==> config.mk <==
export PLATFORM = ihp-sg13g2
export DESIGN_NAME = alu_driver_flat
export DESIGN_NICKNAME = d
export VERILOG_FILES = /design/src/rtl/alu_driver_if.sv /design/src/rtl/alu_driver.sv /design/src/flat_wrapper.sv
export SDC_FILE = /design/constraint.sdc
export NUM_CORES = 1
export LEC_CHECK = 0
export BUFFER_PORTS_ARGS = -buffer_cell sg13g2_buf_2
export CAP_MARGIN = 20
export CORE_MARGIN = 30
export CORE_UTILIZATION = 40
export DETAILED_ROUTE_END_ITERATION = 8
export GPL_ROUTABILITY_DRIVEN = 0
export GPL_TIMING_DRIVEN = 0
export RECOVER_POWER = 50
export SLEW_MARGIN = 15
export SYNTH_ARGS = -nofsm -noshare
export SYNTH_HDL_FRONTEND = slang
export SYNTH_SLANG_ARGS = --single-unit
==> constraint.sdc <==
create_clock -name clock -period 3 [get_ports clock]
set_input_delay 0.9 -clock clock [delete_from_list [all_inputs] [get_ports clock]]
set_output_delay 0.9 -clock clock [all_outputs]
set_load 0.1 [all_outputs]
==> src/rtl/alu_driver_if.sv <==
// Host-side bundle for alu_driver: instruction push
// handshake and result return handshake.
interface alu_driver_if;
  logic [11:0] in_inst;
  logic        in_valid;
  logic        in_ready;
  logic [7:0]  out_result;
  logic        out_valid;
  logic        out_ready;

  modport master (
    output in_inst, in_valid, out_ready,
    input  in_ready, out_result, out_valid
  );

  modport slave (
    input  in_inst, in_valid, out_ready,
    output in_ready, out_result, out_valid
  );
endinterface

==> src/rtl/alu_driver.sv <==
// Instruction issuer for the accumulator ALU: FIFO, start-up delay, result return.
// Optional: define ALU_DRIVER_NOPSKIP_EN to drop NOP words instead of issuing them.
module alu_driver #(
  parameter int FIFO_DEPTH  = 4,
  parameter int START_DELAY = 2,
  parameter int CNT_W       = 8
) (
  input  logic             clock,
  input  logic             reset,
  alu_driver_if.slave      host,
  output logic [11:0]      inst,
  output logic             inst_en,
  input  logic [7:0]       alu_result,
  output logic [CNT_W-1:0] issued_count,
  output logic             busy
);
  localparam int AW = $clog2(FIFO_DEPTH);
  localparam int DW = $clog2(START_DELAY + 1);

  typedef enum logic [2:0] {
    INIT, IDLE, ISSUE, WAIT, HOLD
  } state_t;

  state_t state_q, state_d;

  logic [11:0]   mem [FIFO_DEPTH];
  logic [AW-1:0] wr_ptr, rd_ptr;
  logic [AW:0]   fcnt;
  logic          full, empty;
  logic          push, pop;
  logic [11:0]   head;

  logic [DW-1:0]    dly_q, dly_d;
  logic [11:0]      inst_q, inst_d;
  logic             en_q, en_d;
  logic [7:0]       res_q, res_d;
  logic             ov_q, ov_d;
  logic [CNT_W-1:0] cnt_q, cnt_d;
  logic             go, skip;

  assign full  = (fcnt == (AW+1)'(FIFO_DEPTH));
  assign empty = (fcnt == '0);
  assign head  = mem[rd_ptr];

  assign host.in_ready = reset & ~full;
  assign push = host.in_valid & host.in_ready;

  always_ff @(posedge clock) begin
    if (push) mem[wr_ptr] <= host.in_inst;
  end

  always_ff @(posedge clock or negedge reset) begin
    if (!reset) begin
      wr_ptr <= '0;
      rd_ptr <= '0;
      fcnt   <= '0;
    end else begin
      if (push) wr_ptr <= wr_ptr + 1'b1;
      if (pop)  rd_ptr <= rd_ptr + 1'b1;
      if (push && !pop)      fcnt <= fcnt + 1'b1;
      else if (pop && !push) fcnt <= fcnt - 1'b1;
    end
  end

`ifdef ALU_DRIVER_NOPSKIP_EN
  assign skip = (head[11:8] == 4'h0);
`else
  assign skip = 1'b0;
`endif

  always_comb begin
    state_d = state_q;
    dly_d   = dly_q;
    inst_d  = inst_q;
    en_d    = 1'b0;
    res_d   = res_q;
    ov_d    = ov_q;
    cnt_d   = cnt_q;
    pop     = 1'b0;
    go      = 1'b0;
    unique case (state_q)
      INIT: begin
        if (dly_q == DW'(START_DELAY - 1)) state_d = IDLE;
        else dly_d = dly_q + 1'b1;
      end
      IDLE:  go = ~empty;
      ISSUE: state_d = WAIT;
      WAIT: begin
        res_d   = alu_result;
        ov_d    = 1'b1;
        state_d = HOLD;
      end
      HOLD: begin
        if (host.out_ready) begin
          ov_d    = 1'b0;
          state_d = IDLE;
          go      = ~empty;
        end
      end
      default: state_d = INIT;
    endcase
    // A skipped head is still popped; IDLE then looks at the next one.
    if (go) begin
      pop = 1'b1;
      if (!skip) begin
        inst_d  = head;
        en_d    = 1'b1;
        cnt_d   = cnt_q + 1'b1;
        state_d = ISSUE;
      end
    end
  end

  always_ff @(posedge clock or negedge reset) begin
    if (!reset) begin
      state_q <= INIT;
      dly_q   <= '0;
      inst_q  <= '0;
      en_q    <= 1'b0;
      res_q   <= '0;
      ov_q    <= 1'b0;
      cnt_q   <= '0;
    end else begin
      state_q <= state_d;
      dly_q   <= dly_d;
      inst_q  <= inst_d;
      en_q    <= en_d;
      res_q   <= res_d;
      ov_q    <= ov_d;
      cnt_q   <= cnt_d;
    end
  end

  assign inst            = inst_q;
  assign inst_en         = en_q;
  assign host.out_result = res_q;
  assign host.out_valid  = ov_q;
  assign issued_count    = cnt_q;
  assign busy = reset & ((state_q != IDLE) | ~empty);
endmodule

==> src/flat_wrapper.sv <==
// flat-port wrapper written by rule: the top's interface ports become plain ports
module alu_driver_flat 
#(
  parameter int FIFO_DEPTH  = 4,
  parameter int START_DELAY = 2,
  parameter int CNT_W       = 8
)
  (clock, reset, inst, inst_en, alu_result, issued_count, busy, host_in_inst, host_in_valid, host_out_ready, host_in_ready, host_out_result, host_out_valid);
  alu_driver_if host_i ();
  input  logic clock;
  input  logic reset;
  output logic [11:0] inst;
  output logic inst_en;
  input  logic [7:0] alu_result;
  output logic [CNT_W-1:0] issued_count;
  output logic busy;
  input wire logic [$bits(host_i.in_inst)-1:0] host_in_inst;
  input wire logic [$bits(host_i.in_valid)-1:0] host_in_valid;
  input wire logic [$bits(host_i.out_ready)-1:0] host_out_ready;
  output wire logic [$bits(host_i.in_ready)-1:0] host_in_ready;
  output wire logic [$bits(host_i.out_result)-1:0] host_out_result;
  output wire logic [$bits(host_i.out_valid)-1:0] host_out_valid;
  assign host_i.in_inst = host_in_inst;
  assign host_i.in_valid = host_in_valid;
  assign host_i.out_ready = host_out_ready;
  assign host_in_ready = host_i.in_ready;
  assign host_out_result = host_i.out_result;
  assign host_out_valid = host_i.out_valid;
  alu_driver #(.FIFO_DEPTH(FIFO_DEPTH), .START_DELAY(START_DELAY), .CNT_W(CNT_W)) u_core (.clock(clock), .reset(reset), .host(host_i), .inst(inst), .inst_en(inst_en), .alu_result(alu_result), .issued_count(issued_count), .busy(busy));
endmodule
==> impl_metrics.json, run 1 <==
{
  "status": "finished with violations",
  "violations": "max-fanout violations",
  "yosysUniqueCellTypes": 30,
  "drc": 0,
  "nFillCells": 991,
  "max-clock-path-buffers": 2,
  "hold_violations": 0,
  "worst_ep_arrival_time_ns": 1.92,
  "initial_core_util": 0.406,
  "ys_ff_latch": 90,
  "core_sq_um": 17600,
  "hold_depth": 2,
  "dpl.hpwl_um": 9520,
  "grt_max_degree": 17,
  "rsz0062_at_grt": "no",
  "grt_pass1_vias": 2656,
  "hold_buffers": 0,
  "worst_pin_slew_ns": 0.460,
  "tap_cells": 0,
  "final_common_cell": "dfrbpq_1",
  "numPortBuffers": 54,
  "cellLeakagePower_uw": 0.623,
  "drv_fanout": 1,
  "power_density_nw_per_um2": 604,
  "fp.dieArea_sq_um": 37500,
  "vias_per_cell": 5.76,
  "cts_tree": "built",
  "antenna_found_initial": 0,
  "skew_ns": 0.00222,
  "cts.sinks": 90,
  "syn-cell-area_sq_um": 7140,
  "die_h_um": 194,
  "drive_gt1_frac": 0.149,
  "grt_pass1_wl_um": 18600,
  "nNetsFinal": 430,
  "io_pins": 56,
  "hp-start": "u_core.dly_q[1]$_DFFE_PN0P_",
  "yosysSeqAreaShare": 0.618,
  "ant_nets": 0,
  "syn-mean-instance-area_sq_um": 26.5,
  "r2r_slack_ns": 1.45,
  "reg2reg_depth": 7,
  "cts_buffers": 17,
  "track_usage": 0.0458,
  "cts_root_buffer": "buf_4",
  "fmax_mhz": 355,
  "crit_fanout": 8,
  "layout_worst_path_cycle_share": 0.938,
  "whs_endpoint": "u_core.dly_q[1]$_DFFE_PN0P_",
  "drt_iter0_drc": 44,
  "hold_class": "reg2reg",
  "critical_path_class": "in2out",
  "placement_rows": 35,
  "fin_crit_ns": 2.82,
  "clkSlewWorstSetupHoldPaths_ns": 0.03,
  "instances_no_fill": 410,
  "start_kind": "input pin",
  "syn_inst": 269,
  "relSlewSlack": 0.817,
  "wl_um": 12300,
  "layout_common_cells": "dfrbpq_1 (90), mux2_1 (70), tiehi (48), buf_1 (42), buf_2 (37)",
  "cp-end-kind": "output port",
  "drv_slew": 0,
  "vias": 2361,
  "antenna_cells": 0,
  "worstReg2RegEnd": "u_core.issued_count[6]$_DFFE_PN0P_",
  "multiInputGateArea_sq_um": 2520,
  "die-width_um": 194,
  "r2r-start": "u_core.state_q[2]$_DFFE_PN0P_",
  "fin_hold_ws_ns": 0.281,
  "syn2layout_area_growth_pct": 18.4,
  "drt-wirelength-per-cell_um": 29.9,
  "critPathRequiredTime_ns": 2.10,
  "htree_levels": 4,
  "dp_cells": 388,
  "drv_cap": 0,
  "clk_latency_ns": 0.33,
  "peakVddDrop_mv": 9.30,
  "drt_first_pass_iters": 4,
  "yosysWarnings": 1,
  "setup_viol": 0,
  "gr-total-overflow": 0,
  "regArea_sq_um": 4410
}
==> logic make-up after synthesis <==
| kind of cell | Yosys count | share of synthesized area |
|---|---|---|
| flops | 90 | 0.618 |
| simple gates | 46 | 0.0600 |
| xor+xnor | 12 | 0.0244 |
| buf+inv | 21 | 0.0287 |
| mux | 82 | 0.242 |
| other cells | 1 | 0.00102 |
| compound gates | 17 | 0.0264 |
==> critical path: stages <==
cell     delay [ns]
buf_2          0.15
buf_2          0.18
buf_1          0.20
inv_1          0.09
a21oi_2        0.16
buf_4          0.23
==> power by group <==
| part | total [uW] | internal (uW) | switching [uW] |
|---|---|---|---|
| logic | 1780 | 722 | 1060 |
| registers | 2630 | 2410 | 217 |
| clock network | 698 | 408 | 290 |
==> through the flow <==
stage          total power, uW  instance area [sq um]   util  setup TNS, ns  setup WS [ns]
6_report                  5110                   8460  0.481              0          0.185
3_5_place_dp              4520                   8100  0.461        -0.0772        -0.0772
3_3_place_gp              4450                   7970  0.453              0         0.0820
2_1_floorplan             4100                   7480      -              0          0.552
4_1_cts                   5230                   8530  0.485              0        0.00829
5_1_grt                   5340                   8460  0.481              0         0.0937
==> area by class of cell <==
type / instances / share of cell area
tie: 48 / 0.0412
inverter: 8 / 0.00515
clock inverter: 6 / 0.00386
sequential: 90 / 0.521
multi-input combinational: 157 / 0.298
clock buffer: 17 / 0.0463
buffer: 13 / 0.0150
timing repair buffer: 71 / 0.0693
==> registers in the layout (all words and copies together) (netlist names) <==
signal and count:
u_core.state_q 3, u_core.wr_ptr 2, u_core.issued_count 8, u_core.host.out_valid 1
u_core.inst_en 1, u_core.host.out_result 8, u_core.rd_ptr 2, u_core.mem 48
u_core.dly_q 2, u_core.fcnt 3, u_core.inst 12
==> layer usage <==
metal	vias to the layer above	routed length, um	part of all wire	track usage
Metal5	-	0	0	0
Metal4	0	69	0.0056	0
Metal3	20	5810	0.47	0.0778
Metal2	1048	6390	0.52	0.109
Metal1	1293	-	-	-
==> worst max-delay path by stage <==
stage           from  slack (ns)            end
2_1_floorplan  reset        0.55           busy
3_5_place_dp   reset       -0.08  host_in_ready
4_1_cts        reset       0.008  host_in_ready
5_1_grt        reset        0.09  host_in_ready
3_3_place_gp   reset        0.08  host_in_ready
6_report       reset        0.18  host_in_ready
==> Yosys cell counts <==
cell type,instances,area share
xor2_1,2,0.0041
a21o_1,2,0.0036
o21ai_1,3,0.0038
and4_1,1,0.0020
nand2b_1,2,0.0025
nor4_1,2,0.0030
nand2_1,11,0.011
nor3_1,2,0.0025
nor2_1,5,0.0051
nand3_1,5,0.0064
and3_1,3,0.0053
nand3b_1,2,0.0036
dfrbpq_1,90,0.62
mux4_1,12,0.064
inv_1,8,0.0061
a21oi_1,5,0.0064
nor2b_1,4,0.0051
a21oi_2,1,0.0020
a22oi_1,3,0.0046
tiehi,1,0.0010
buf_1,4,0.0041
mux2_1,70,0.18
buf_2,3,0.0038
nand4_1,6,0.0091
buf_4,4,0.0081
nor2_2,1,0.0015
xnor2_1,10,0.020
a221oi_1,3,0.0061
and2_1,2,0.0025
buf_8,2,0.0066
==> repair_timing <==
action	in CTS	in global routing
gates cloned	0	0
endpoints found under the hold margin	0	0
setup buffers	0	0
resized for setup	2	0
endpoints found under the setup margin	2	2
Note: power is estimated with default switching activity, not from simulation.
==> inputs of run 2 (changes only) <==
Settings changed: GPL_TIMING_DRIVEN 0 to default.
Clock period 3 ns to 2.55 ns, I/O delays scaled along.
==> impl_metrics.json, run 2 (same netlist as run 1, synthesis figures left out) <==
{
  "fin_crit_ns": 2.16,
  "grt_pass1_vias": 2589,
  "final_common_cell": "dfrbpq_1",
  "die-width_um": 194,
  "grt_max_degree": 17,
  "drt-metal2-wl_um": 6240,
  "cts_root_buffer": "buf_4",
  "fp.dieArea_sq_um": 37500,
  "placed_area_sq_um": 8080,
  "cts_tree": "built",
  "relSlewSlack": 0.829,
  "route.metal3.wl_um": 5590,
  "setup_viol": 0,
  "nFillCells": 966,
  "critPathRequiredTime_ns": 1.79,
  "crit_fanout": 7,
  "worst_pin_slew_ns": 0.428,
  "hold_buffers": 0,
  "power_uw": 6030,
  "drt_first_pass_iters": 4,
  "io_pins": 56,
  "start_kind": "input pin",
  "core_sq_um": 17600,
  "rsz0062_at_grt": "no",
  "drv_fanout": 1,
  "ant_nets": 0,
  "nNetsFinal": 427,
  "cts_buffers": 17,
  "largest_reg_flops": 48,
  "design_area_sq_um": 8500,
  "wl_um": 11800,
  "cts.sinks": 90,
  "critical_path_class": "in2out",
  "tns_ns": 0,
  "hold_violations": 0,
  "tap_cells": 0,
  "drt-wirelength-per-cell_um": 29.1,
  "initial_core_util": 0.406,
  "peakVddDrop_mv": 4.68,
  "track_usage": 0.0442,
  "fmax_mhz": 464,
  "layout_common_cells": "dfrbpq_1 (90), mux2_1 (70), buf_2 (51), tiehi (48), buf_1 (28)",
  "layout_worst_path_cycle_share": 0.846,
  "status": "finished with violations",
  "wl_metal4_um": 21,
  "cts_setup_buffers": 0,
  "drc": 0,
  "largest_register": "u_core.mem",
  "worst_ep_arrival_time_ns": 1.39,
  "htree_levels": 4,
  "cp-end-kind": "output port",
  "violations": "max-fanout violations",
  "cts_resized": 0,
  "vias_per_cell": 5.73,
  "vias": 2333,
  "drive_gt1_frac": 0.174,
  "max-clock-path-buffers": 2,
  "grt_pass1_wl_um": 18100,
  "power_density_nw_per_um2": 709,
  "die_h_um": 194,
  "drv_cap": 0,
  "dpl.hpwl_um": 9270,
  "antenna_found_initial": 0,
  "cellLeakagePower_uw": 0.624,
  "hold_class": "reg2reg",
  "drv_slew": 0,
  "placement_rows": 35,
  "antenna_cells": 0,
  "clk_latency_ns": 0.33,
  "numPortBuffers": 55,
  "clkSlewWorstSetupHoldPaths_ns": 0.03,
  "skew_ns": 0.00294,
  "syn2layout_area_growth_pct": 19.0,
  "drt_iter0_drc": 75,
  "gr-total-overflow": 0
}
## run 2: final timing paths
check	from	end	slack, ns	cells after the start
worst max-delay path	reset	host_in_ready	0.39	4
worst min-delay path	u_core.dly_q[1]$_DFFE_PN0P_	u_core.dly_q[1]$_DFFE_PN0P_	0.28	2
worst max register to register	u_core.fcnt[0]$_DFFE_PN0P_	u_core.mem[1][1]$_DFFE_PP_	1.07	5
worst min register to register	u_core.dly_q[1]$_DFFE_PN0P_	u_core.dly_q[1]$_DFFE_PN0P_	0.28	2
max in group asynchronous	reset	u_core.inst[7]$_DFFE_PN0P_	1.01	5
min in group asynchronous	reset	u_core.fcnt[2]$_DFFE_PN0P_	0.85	2
## run 2: per-layer routing
metal	vias to the layer above	global-route usage	part of all wire
Metal5	-	0	0
Metal4	0	0	0.0018
Metal3	8	0.0746	0.47
Metal2	1045	0.105	0.53
Metal1	1280	-	-
## run 2: layout make-up
class | count | area (sq um) | share of cell area
Clock buffer | 17 | 392 | 0.0461
Clock inverter | 6 | 32.7 | 0.00384
Inverter | 8 | 43.5 | 0.00513
Multi-Input combinational cell | 157 | 2510 | 0.296
Sequential cell | 90 | 4410 | 0.519
Tie cell | 48 | 348 | 0.0410
Timing Repair Buffer | 81 | 757 | 0.0891
## run 2: per-stage QoR
stage	cells	hold WS, ns	setup WS, ns	utilization
floorplan	316	0.255	0.372	-
global placement	384	0.266	0.566	0.460
detailed placement	384	0.270	0.564	0.460
CTS	407	0.281	0.562	0.484
global route	407	0.287	0.322	0.483
finish	407	0.281	0.394	0.483
## run 2: power by group
part	internal, uW	total [uW]	switching, uW
Clock	480	823	342
Sequential	2840	3120	281
Combinational	876	2080	1210
## run 2: worst max-delay path, cell delays in order
cell and delay (ns):
buf_1 0.08, inv_1 0.06, a21oi_1 0.31, buf_16 0.18
